<file path="src/rtl/uart_rx_pkg.sv">
// uart_rx_pkg: shared constants and state encoding for the UART Rx bit timer.
package uart_rx_pkg;
  localparam int DIV_MIN_DEFAULT = 8;
  localparam int FRAME_8N1 = 10;
  typedef enum logic {IDLE, RUN} state_t;
endpackage

</file>
<file path="src/rtl/uart_rx_majority3.sv">
// uart_rx_majority3: remembers the two previous rx cycles and votes 2-of-3 with the live rx.
module uart_rx_majority3 (
  input  logic clk,
  input  logic reset_n,
  input  logic rx,
  output logic vote
);
  logic [1:0] sh;
  always_ff @(posedge clk) begin
    if (!reset_n) sh <= '0;
    else sh <= {sh[0], rx};
  end
  assign vote = (sh[1] & sh[0]) | (sh[1] & rx) | (sh[0] & rx);
endmodule

</file>
<file path="src/rtl/uart_rx_bit_timer.sv">
// uart_rx_bit_timer: mid-bit sampling strobe generator with frame tracking and start-bit check.
// Defining UART_RX_MAJORITY_EN replaces the single mid-bit sample with a 2-of-3 vote.
module uart_rx_bit_timer
  import uart_rx_pkg::*;
#(
  parameter int DIV_WIDTH = 16,
  parameter int IDX_WIDTH = 4,
  parameter int DIV_MIN   = DIV_MIN_DEFAULT
) (
  input  logic                 clk,
  input  logic                 reset_n,
  input  logic [DIV_WIDTH-1:0] baud_div,
  input  logic [IDX_WIDTH-1:0] frame_bits,
  input  logic                 start_detected,
  input  logic                 rx,
  output logic                 sampling_strobe,
  output logic                 sample_bit,
  output logic [IDX_WIDTH-1:0] bit_index,
  output logic                 frame_done,
  output logic                 start_error,
  output logic                 busy
);
  state_t state, state_d;
  logic [DIV_WIDTH-1:0] div_q, cnt, div_in;
  logic [IDX_WIDTH-1:0] nbits_q, idx, nbits_in;
  logic tick, last, false_start, sampled, stop;
`ifdef UART_RX_MAJORITY_EN
  uart_rx_majority3 u_vote (.clk(clk), .reset_n(reset_n), .rx(rx), .vote(sampled));
`else
  assign sampled = rx;
`endif
  assign div_in   = (baud_div < DIV_WIDTH'(DIV_MIN)) ? DIV_WIDTH'(DIV_MIN) : baud_div;
  assign nbits_in = (frame_bits < IDX_WIDTH'(2)) ? IDX_WIDTH'(2) : frame_bits;
  always_comb begin
    tick        = (state == RUN) && (cnt == div_q - DIV_WIDTH'(1));
    last        = idx == nbits_q - IDX_WIDTH'(1);
    false_start = (idx == '0) && sampled;
    stop        = tick && (last || false_start);
    state_d     = state;
    if (state == IDLE) state_d = start_detected ? RUN : IDLE;
    else state_d = stop ? IDLE : RUN;
  end
  always_ff @(posedge clk) begin
    if (!reset_n) begin
      state           <= IDLE;
      div_q           <= '0;
      nbits_q         <= '0;
      cnt             <= '0;
      idx             <= '0;
      sampling_strobe <= 1'b0;
      sample_bit      <= 1'b0;
      bit_index       <= '0;
      frame_done      <= 1'b0;
      start_error     <= 1'b0;
      busy            <= 1'b0;
    end else begin
      state           <= state_d;
      sampling_strobe <= tick;
      frame_done      <= tick && last;
      start_error     <= tick && false_start;
      if (tick) begin
        sample_bit <= sampled;
        bit_index  <= idx;
      end
      // Starting half a bit in places the first strobe at mid-start-bit.
      if (state == IDLE && start_detected) begin
        div_q   <= div_in;
        nbits_q <= nbits_in;
        cnt     <= div_in >> 1;
        idx     <= '0;
        busy    <= 1'b1;
      end else if (state == RUN) begin
        cnt <= tick ? '0 : cnt + 1'b1;
        if (tick) idx <= idx + 1'b1;
        if (stop) busy <= 1'b0;
      end
    end
  end
endmodule

</file>
<file path="config.mk">
export PLATFORM = ihp-sg13g2
export DESIGN_NAME = uart_rx_bit_timer
export DESIGN_NICKNAME = d
export VERILOG_FILES = /design/src/rtl/uart_rx_pkg.sv /design/src/rtl/uart_rx_majority3.sv /design/src/rtl/uart_rx_bit_timer.sv
export SDC_FILE = /design/constraint.sdc
export NUM_CORES = 1
export LEC_CHECK = 0
export CORE_MARGIN = 25
export CORE_UTILIZATION = 45
export CTS_BUF_LIST = sg13g2_buf_4 sg13g2_buf_8 sg13g2_buf_16
export CTS_CLUSTER_SIZE = 5
export DETAILED_ROUTE_END_ITERATION = 6
export DONT_BUFFER_PORTS = 1
export PLACE_DENSITY = 0.7
export SYNTH_ARGS = -nofsm -noshare
export SYNTH_HDL_FRONTEND = slang
export SYNTH_SLANG_ARGS = --single-unit
</file>
<file path="constraint.sdc">
create_clock -name clk -period 3.45 [get_ports clk]
set_input_delay 0.1725 -clock clk [delete_from_list [all_inputs] [get_ports clk]]
set_output_delay 0.1725 -clock clk [all_outputs]
set_load 0.01 [all_outputs]
</file>
==> results.md, run 1 <==
* Status: finished, final reports clean
* Minimum clock period at 2.211 ns
* Peak supply drop at approximately 0.0017 V
* TritonRoute pass-1 iters at 4
* First-pass GRT wire length at between 15000 and 20000 µm
* Slowest Stage Delay on Critical Path at 0.46 ns
* Die width at approximately 160 µm
* Rel. slew slack at 0.7946
* Combinational share of power at 0.102
* Least-Margin Pin Slew at approximately 0.51 ns
* Pwr Density at around 200 mW/mm²
* Final nets at 460
* Die footprint at between 0.02 and 0.03 mm²
* Crit end category: flip-flop
* Post-synthesis cell area at around 0.0056 mm²
* Initial Utilization at 0.4616
* Layout cell share with drive strength beyond 1 at 0.02727
* Dpl hpwl at 8574 µm
* Worst path arrival time at 2.32 ns
* Worst-Skew Late Latency at 0.23 ns
* Crit path required time at ~3.6 ns
* Seq pwr share at 0.703
* Post-synthesis mux area share at 0.03558
* Placed cells at about 430
* All-Layer GR Usage at 0.05833
* CTS Hold Bufs at 0
* Largest net degree at the start of global routing at 18
* Sequential share of the synthesized area at 0.4366
* CTS Root Buffer Type: buf_4
* Clock share of power at 0.195
* Slowest CP cell: nand4_1
* Slew Limit Fails at 0
* Most frequent cells in the layout: 50 x dfrbpq_1, 50 x tiehi, 45 x a21oi_1
* TritonCTS clock tree: built
* # resized after CTS at 0
* Yosys Warn Count at 1
* Max Cap Viol at 0
* H-tree levels at 3
* Area contributors post-synth: dfrbpq_1 44%, a21oi_1 7.3%, nand2_1 5.6%
* Routed vias/inst at between 6 and 7
* Static Leak at 395.4 nW
* Fmax at about 450 MHz
* CTS buffer count at 9
* Setup Buffers After CTS at 0
* CP Launch Type: flip-flop
* DRT iter0 DRCs at 168
* FF+latch count, synth at 50
* Setup TNS at 0 ns
* Cell taking the most area after synthesis: dfrbpq_1
* Fin Clk Skew at 0.005055 ns
* Cell Int Power at between 0.9 and 1 mW
* Number of global-route vias before repair at 2660
* Port Buffers at 0
* Hold WC Path Type: in -> reg
* Area share of xor/xnor cells in the synthesized design at 0.05692
* Die height at 161.7 µm
* CTS Sinks at 50
* RSZ-0062 raised after global routing: no
* Core area at roughly 0.012 mm²
* Switching Fraction at 0.1891
* Synth Flop Type: dfrbpq_1
* P&R area growth vs syn at 8.797%
* DRC viols at 0
* Compound-Gate Fraction of Synth Area at 0.1436
* Tapcell count at 0
* Site Rows at 29
* Final Setup Violations at 0
* Fin crit share at 0.6409
* Worst Setup Path Type: reg -> reg
* Largest family of logic cells by synthesized area: simple AND/OR/NAND/NOR gates
* Worst hold margin at about 0.022 ns
* CP cell instances: nor4_2 -> buf_1 -> nand4_1 -> a21o_1 -> a22oi_1 -> nand4_1 -> buf_1 -> or3_1 -> a21oi_1
* Routed WL per cell at about 25 µm
* RD Place Congestion at 0.4925
* Avg Inst Size Synth at 14.88 µm²
* Ant. Diodes at 0
* Simple-gate portion of the synthesized area at 0.2853
* Synth Instances at around 380
* Final WL at 10910 µm
* Clock-pin slew of the registers on the worst-case setup and hold paths at roughly 0.05 ns
* Synth cell types at 29
* CTS Buffer Depth at 2
* Psw at 0.2253 mW
* Number of hold violations in the final report at 0
* DRT antenna net count at 0
* IO Pins at 33
* Final cell count without fillers at 440
* Synth top area share at 0.4366
* DR vias at 2692
* Congestion Overflow GR at 0
* Initial antenna violation count at 0
* Crit-path max FO at 8
* Pins over their fanout limit at 0
critical path, delay by kind of cell (launching register included):
kind	cells	cell delay [ns]
compound gates	3	0.33
buf+inv	2	0.45
flops	1	0.22
simple gates	4	1.09
cell usage after synthesis, types with 10 or more instances:
cell,count
buf_1,16
dfrbpq_1,50
o21ai_1,30
nand4_1,13
nor3_1,10
a21oi_1,45
nand3_1,15
mux2_1,11
and2_1,11
nor2_1,36
nand2_1,43
inv_1,12
xnor2_1,12
nor2b_1,11
xor2_1,10
state kept, by name (all words and copies together) (netlist names):
| register | cells |
|---|---|
| bit_index | 4 |
| busy | 1 |
| cnt | 16 |
| div_q | 16 |
| frame_done | 1 |
| idx | 4 |
| nbits_q | 4 |
| sample_bit | 1 |
| sampling_strobe | 1 |
| start_error | 1 |
| state | 1 |
logic make-up (layout without fill, tap and decap cells):
family	count (synthesis)	after routing
and+or+nand+nor	175	175
AOI/OAI and AO/OA	86	86
DFF	50	50
buffers and inverters	32	46
xor gates and xnor gates	22	22
muxes	11	11
other	1	50
power groups by stage:
stage / combinational, mW / sequential, mW / clock (mW)
2_1_floorplan: 0.102 / 0.839 / 0
3_3_place_gp: 0.116 / 0.847 / 0
3_5_place_dp: 0.119 / 0.848 / 0
4_1_cts: 0.120 / 0.836 / 0.241
5_1_grt: 0.136 / 0.839 / 0.264
6_report: 0.122 / 0.837 / 0.232
final cells by class:
class | count | area, µm²
tie cells | 50 | 362.9
inverters | 12 | 65.32
repair buffers | 19 | 137.9
fillers | 720 | 6051
multi-input cells | 294 | 2925
clock buffers | 9 | 130.6
clock inverters | 6 | 32.66
flip-flops and latches | 50 | 2449
worst paths after layout:
check,start,endpoint,slack [ns],depth (start not counted)
max,div_q[1]$_SDFFE_PN0P_,idx[3]$_SDFFE_PP0P_,1.24,9
min reg2reg,nbits_q[3]$_SDFFE_PN0P_,nbits_q[3]$_SDFFE_PN0P_,0.31,2
min,reset_n,bit_index[1]$_SDFFE_PN0P_,0.02,1
max reg2reg,div_q[1]$_SDFFE_PN0P_,idx[3]$_SDFFE_PP0P_,1.24,9
per-stage QoR:
| step | util | power (mW) | setup slack (ns) | cell area, µm² |
|---|---|---|---|---|
| 2_1_floorplan | - | 0.9406 | 1.950 | 5966 |
| 3_3_place_gp | 0.4887 | 0.9630 | 1.286 | 5940 |
| 3_5_place_dp | 0.4887 | 0.9667 | 1.264 | 5940 |
| 4_1_cts | 0.5022 | 1.198 | 1.254 | 6104 |
| 5_1_grt | 0.5022 | 1.239 | 1.080 | 6104 |
| 6_report | 0.5022 | 1.191 | 1.239 | 6104 |
per-layer routing:
metal,wire (µm),track usage
Metal4,300,0.001562
Metal5,0,0
Metal3,4664,0.08855
Metal2,5945,0.1504
(Power assumes the default switching activity.)
==> inputs of run 2 (changes only) <==
==> constraint.sdc (replaced) <==
create_clock -name clk -period 2.3 [get_ports clk]
set_input_delay 0.115 -clock clk [delete_from_list [all_inputs] [get_ports clk]]
set_output_delay 0.115 -clock clk [all_outputs]
set_load 0.01 [all_outputs]
==> results.md, run 2 (synthesis results as in run 1) <==
* Rel. slew slack at 0.8466 (+0.05197)
* Metal4 WL at 679 µm (+130%)
* Pwr Density at 279.5 mW/mm² (+43%)
* Crit path required time at 2.41 ns (-1.15 ns)
* Worst path arrival time at 2.13 ns (-0.19 ns)
* Seq pwr share at 0.688 (-0.015)
* Final Setup Violations at 0 (unchanged)
* Fmax at 494.3 MHz (+9.3%)
* First-pass GRT wire length at 18810 µm (+9.4%)
* Ant. Diodes at 0 (unchanged)
* Combinational share of power at 0.121 (+0.019)
* Crit-path most repeated cell: buf_1
* Max Cap Viol at 0 (unchanged)
* Initial antenna violation count at 0 (unchanged)
* Minimum clock period at 2.023 ns (-0.1880 ns)
* P&R area growth vs syn at 16.40%
* Clock share of power at 0.192 (-0.003)
* TritonCTS clock tree: built
* Worst R2R End: idx[2]$_SDFFE_PP0P_
* CTS Buffer Depth at 2 (unchanged)
* Largest net degree at the start of global routing at 14 (-4)
* Core area at 0.01215 mm² (unchanged)
* Number of global-route vias before repair at 2847 (+7.0%)
* Congestion Overflow GR at 0 (unchanged)
* Hold Crit Start: frame_bits[1]
* Site Rows at 29 (unchanged)
* Clock-pin slew of the registers on the worst-case setup and hold paths at 0.05 ns (about the same)
* Min-Delay Path Depth at 2 (+1)
* Dpl hpwl at 8977 µm (+4.7%)
* Worst-Skew Late Latency at 0.24 ns (about the same)
* Cell Int Power at 1.470 mW (+52%)
* Largest regs: cnt x16, div_q x16
* Tot Pwr at 1.825 mW (+53%)
* CP cell instances: nor4_2 -> buf_1 -> and3_1 -> mux2_1 -> a22oi_1 -> nand4_1 -> buf_4 -> buf_1 -> or3_1 -> a21oi_1
* Switching Fraction at 0.1946 (+0.005450)
* Die width at 161.7 µm (unchanged)
* Die footprint at 0.02613 mm² (unchanged)
* Final WL at 12400 µm (+14%)
* RD Place Congestion at 0.4900 (-0.51%)
* DRT iter0 DRCs at 190 (+13%)
* Slowest Stage Delay on Critical Path at 0.35 ns (-0.11 ns)
* DR vias at 2937 (+9.1%)
* All-Layer GR Usage at 0.06348 (+0.005158)
* Worst Setup Path Type: reg -> reg
* Most frequent cells in the layout: 50 x dfrbpq_1, 50 x tiehi, 45 x a21oi_1
* Die height at 161.7 µm (unchanged)
* Crit-path max FO at 8 (unchanged)
* Metal3 wire length at 5369 µm (+15%)
* Setup ws final at 0.2770 ns (-0.9620 ns)
* # resized after CTS at 0 (unchanged)
* Port Buffers at 0 (unchanged)
* Peak supply drop at 0.004800 V (+180%)
* Routed vias/inst at 6.262 (+2.4%)
* CTS Sinks at 50 (unchanged)
* DRC viols at 0 (unchanged)
* Hold WC Path Type: in -> reg
* Final nets at 489 (+6.3%)
* Status: finished, final reports clean
* Static Leak at 377.0 nW (-4.7%)
* WHS Endpoint: nbits_q[1]$_SDFFE_PN0P_
* Initial Utilization at 0.4616 (unchanged)
* Routed Metal2 length at 6352 µm (+6.8%)
* Fin Clk Skew at 0.007540 ns (+0.002485 ns)
* Slew Limit Fails at 0 (unchanged)
* Tapcell count at 0 (unchanged)
* Least-Margin Pin Slew at 0.3846 ns (-0.1303 ns)
* TritonRoute pass-1 iters at 4 (unchanged)
* Routed WL per cell at 26.44 µm (+6.6%)
* Placement Setup Slack at 0.1661 ns (-1.098 ns)
* RR Startpoint: div_q[0]$_SDFFE_PN0P_
* Setup TNS at 0 ns (unchanged)
* DRT antenna net count at 0 (unchanged)
* Slowest CP cell: nor4_2
* Layout cell share with drive strength beyond 1 at 0.02772 (+0.0004458)
* Beginning of the critical path: div_q[0]$_SDFFE_PN0P_
* CTS Root Buffer Type: buf_4
* IO Pins at 33 (unchanged)
* CTS buffer count at 9 (unchanged)
* RSZ-0062 raised after global routing: no
* Pins over their fanout limit at 0 (unchanged)
* Number of hold violations in the final report at 0 (unchanged)
* Psw at 0.3552 mW (+58%)
* CP Launch Type: flip-flop
* Fin crit share at 0.8796 (+0.2387)
* H-tree levels at 3 (unchanged)
* Crit end category: flip-flop
* R2r setup slk at 0.28 ns (-0.96 ns)
* Worst-case reg-to-reg path depth at 10 (+1)
-- run 2: cell types whose count changed in the layout (fill, tap and decap cells not counted) --
| cell | before | now |
|---|---|---|
| buf_1 | 19 | 24 |
| buf_4 | 9 | 10 |
| dlygate4sd3_1 | 0 | 23 |
-- run 2: repair_timing --
| item | CTS | global route |
|---|---|---|
| hold endpoints to repair | 27 | 5 |
| hold buffers | 16 | 7 |
| endpoints found under the setup margin | 0 | 9 |
| setup buffers | 0 | 2 |
-- run 2: cell type report --
type	instances	area, µm²
sequential	50	2449
clock buffer	9	130.6
multi-input combinational	294	2925
tie	50	362.9
fill	709	5625
inverter	12	65.32
clock inverter	6	32.66
timing repair buffer	48	564.3
-- run 2: stage by stage --
stage                     cell area (µm²)  instances  hold WS [ns]  utilization
after floorplan                      5966        426        0.2138            -
after global placement               5962        428        0.2161       0.4905
after detailed placement             5962        428        0.2170       0.4905
after CTS                            6387        459    0.00004582       0.5255
after global routing                 6530        469      0.009316       0.5372
final                                6530        469       0.02837       0.5372
-- run 2: power by group through the flow --
stage	clock network, mW	registers, mW	logic (mW)
final	0.350	1.26	0.220
after global routing	0.393	1.26	0.244
after CTS	0.357	1.25	0.207
after detailed placement	0	1.27	0.184
after global placement	0	1.27	0.180
after floorplan	0	1.26	0.153
-- run 2: per-layer routing --
metal | part of all wire | track usage | up-vias
Metal3 | 0.43 | 0.09658 | 105
Metal2 | 0.51 | 0.1645 | 1349
Metal4 | 0.055 | 0.0006941 | 0
Metal5 | 0 | 0 | -
Metal1 | - | - | 1483
-- run 2: worst max path at each step --
| stage | end | slack (ns) | depth (start not counted) |
|---|---|---|---|
| 5_1_grt | idx[2]$_SDFFE_PP0P_ | 0.12 | 10 |
| 4_1_cts | bit_index[0]$_SDFFE_PN0P_ | 0.13 | 9 |
| 3_3_place_gp | idx[3]$_SDFFE_PP0P_ | 0.20 | 9 |
| 2_1_floorplan | idx[3]$_SDFFE_PP0P_ | 0.80 | 10 |
| 6_report | idx[2]$_SDFFE_PP0P_ | 0.28 | 10 |
| 3_5_place_dp | bit_index[0]$_SDFFE_PN0P_ | 0.17 | 9 |
-- run 2: critical path, delay by kind of cell (launching register included) --
family	cells	cell delay [ns]
compound gates	2	0.17
mux	1	0.17
buf+inv	3	0.49
simple gates	4	0.85
flops	1	0.23
==> inputs of run 3 (changes only) <==
--- a/config.mk
+++ b/config.mk
@@ -6,12 +6,12 @@
 export NUM_CORES = 1
 export LEC_CHECK = 0
 export CORE_MARGIN = 25
-export CORE_UTILIZATION = 45
+export CORE_UTILIZATION = 50
 export CTS_BUF_LIST = sg13g2_buf_4 sg13g2_buf_8 sg13g2_buf_16
 export CTS_CLUSTER_SIZE = 5
 export DETAILED_ROUTE_END_ITERATION = 6
 export DONT_BUFFER_PORTS = 1
-export PLACE_DENSITY = 0.7
+export PLACE_DENSITY = 0.79
 export SYNTH_ARGS = -nofsm -noshare
 export SYNTH_HDL_FRONTEND = slang
 export SYNTH_SLANG_ARGS = --single-unit
==> constraint.sdc (replaced) <==
create_clock -name clk -period 1.8 [get_ports clk]
set_input_delay 0.18 -clock clk [delete_from_list [all_inputs] [get_ports clk]]
set_output_delay 0.18 -clock clk [all_outputs]
set_load 0.01 [all_outputs]
==> results.md, run 3 (synthesis results as in run 1) <==
* Status: finished, final reports clean
* CTS Hold Bufs at 0 (-16)
* Die width at 155.9 µm (-3.5%)
* Worst Setup Path Type: reg -> reg
* Slew Limit Fails at 0 (unchanged)
* Pwr Density at 367.8 mW/mm² (+32%)
* Final Setup Violations at 0 (unchanged)
* Max Cap Viol at 0 (unchanged)
* Routed vias/inst at 6.164 (-1.6%)
* Beginning of the critical path: div_q[2]$_SDFFE_PN0P_
* Final WL at 11090 µm (-11%)
* Site Rows at 27 (-6.9%)
* Core area at 0.01073 mm² (-12%)
* Ant. Diodes at 0 (unchanged)
* Metal4 WL at 652 µm (-4.0%)
* RR Startpoint: div_q[2]$_SDFFE_PN0P_
* Top Layer Used: Metal5
* Crit path required time at 1.90 ns (-0.51 ns)
* Number of hold violations in the final report at 0 (unchanged)
* TritonCTS clock tree: built
* Worst-Skew Late Latency at 0.24 ns (about the same)
* CTS Buffer Depth at 2 (unchanged)
* Initial Utilization at 0.5229 (+0.06135)
* Hold Crit Start: reset_n
* H-tree levels at 3 (unchanged)
* Largest net degree at the start of global routing at 18 (+4)
* DRC viols at 0 (unchanged)
* # resized after CTS at 0 (unchanged)
* Most frequent cells in the layout: 50 x dfrbpq_1, 50 x tiehi, 45 x a21oi_1
* CP Launch Type: flip-flop
* P&R area growth vs syn at 11.19%
* CTS Root Buffer Type: buf_4
* Routed Metal2 length at 5797 µm (-8.7%)
* Least-Margin Pin Slew at 0.4304 ns (+0.04573 ns)
* DRT iter0 DRCs at 309 (+63%)
* Dpl hpwl at 8624 µm (-3.9%)
* CTS Sinks at 50 (unchanged)
* All-Layer GR Usage at 0.06496 (+0.001477)
* Design area at 0.006238 mm² (-4.5%)
* Final nets at 477 (-2.5%)
* Hold WC Path Type: in -> reg
* Tapcell count at 0 (unchanged)
* Port Buffers at 0 (unchanged)
* Fin crit share at 0.9680 (+0.08842)
* Clock-pin slew of the registers on the worst-case setup and hold paths at 0.05 ns (about the same)
* DP Area at 0.006046 mm² (+1.4%)
* Layout fillers at 598 (-16%)
* First-pass GRT wire length at 17860 µm (-5.1%)
* CTS buffer count at 9 (unchanged)
* DRT antenna net count at 0 (unchanged)
* IO Pins at 33 (unchanged)
* RD Place Congestion at 0.4853 (-0.96%)
* TritonRoute pass-1 iters at 4 (unchanged)
* Worst hold margin at 0.03120 ns (+0.002832 ns)
* Crit-path max FO at 8 (unchanged)
* Number of global-route vias before repair at 2740 (-3.8%)
* Die footprint at 0.02431 mm² (-7.0%)
* Pins over their fanout limit at 0 (unchanged)
* Layout cell share with drive strength beyond 1 at 0.03282 (+0.005104)
* Congestion Overflow GR at 0 (unchanged)
* Metal3 wire length at 4627 µm (-14%)
* Fmax at 573.9 MHz (+16%)
* Rel. slew slack at 0.8284 (-0.01824)
* Largest regs: cnt x16, div_q x16
* DR vias at 2817 (-4.1%)
* Routed WL per cell at 24.27 µm (-8.2%)
* Die height at 155.9 µm (-3.5%)
* Tot Pwr at 2.294 mW (+26%)
* Crit end category: flip-flop
* Static Leak at 300.7 nW (-20%)
* Fin Clk Skew at 0.01291 ns (+0.005371 ns)
* Peak supply drop at 0.003124 V (-35%)
* Initial antenna violation count at 0 (unchanged)
* Minimum clock period at 1.742 ns (-0.2806 ns)
* Worst path arrival time at 1.84 ns (-0.29 ns)
run 3: final timing paths:
| path | endpoint | slack [ns] | cells after the start |
|---|---|---|---|
| worst max-delay path | idx[1]$_SDFFE_PP0P_ | 0.06 | 10 |
| worst min-delay path | sample_bit$_SDFFE_PN0P_ | 0.03 | 1 |
| worst max register to register | idx[1]$_SDFFE_PP0P_ | 0.06 | 10 |
| worst min register to register | nbits_q[3]$_SDFFE_PN0P_ | 0.33 | 2 |
run 3: through the flow:
step,utilization,setup slack (ns),cells,setup TNS (ns)
floorplan,-,0.3004,426,0
global placement,0.5635,0.1453,438,0
detailed placement,0.5635,0.04548,438,0
CTS,0.5787,0.01676,453,0
global route,0.5814,-0.03932,457,-0.2820
finish,0.5814,0.05761,457,0
run 3: critical path, stage by stage, from the launching register on:
cell and delay, ns:
dfrbpq_1 0.22, nor4_2 0.20, buf_2 0.15, and3_1 0.14, mux2_1 0.17, a22oi_1 0.11
nand4_1 0.15, buf_2 0.14, buf_4 0.11, or3_1 0.13, a21oi_1 0.08
run 3: layout make-up:
class	instances	area, µm²	share of cell area
Clock buffer	9	130.6	0.02094
Clock inverter	6	32.66	0.005236
Inverter	12	65.32	0.01047
Multi-Input combinational cell	294	2925	0.4689
Sequential cell	50	2449	0.3927
Tie cell	50	362.9	0.05817
Timing Repair Buffer	36	272.2	0.04363
run 3: metal layers:
layer | global-route usage | up-vias
Metal4 | 0.002460 | 4
Metal1 | - | 1457
Metal5 | 0 | -
Metal3 | 0.09532 | 93
Metal2 | 0.1713 | 1263
run 3: report_power, final:
group | switching, mW | internal [mW]
Clock | 0.250 | 0.194
Sequential | 0.0413 | 1.56
Combinational | 0.145 | 0.105
Total | 0.437 | 1.86
run 3: repair_timing:
item                       in CTS  in global routing
setup endpoints to repair       0                 23
hold endpoints to repair        0                  0
setup buffers                   0                  4
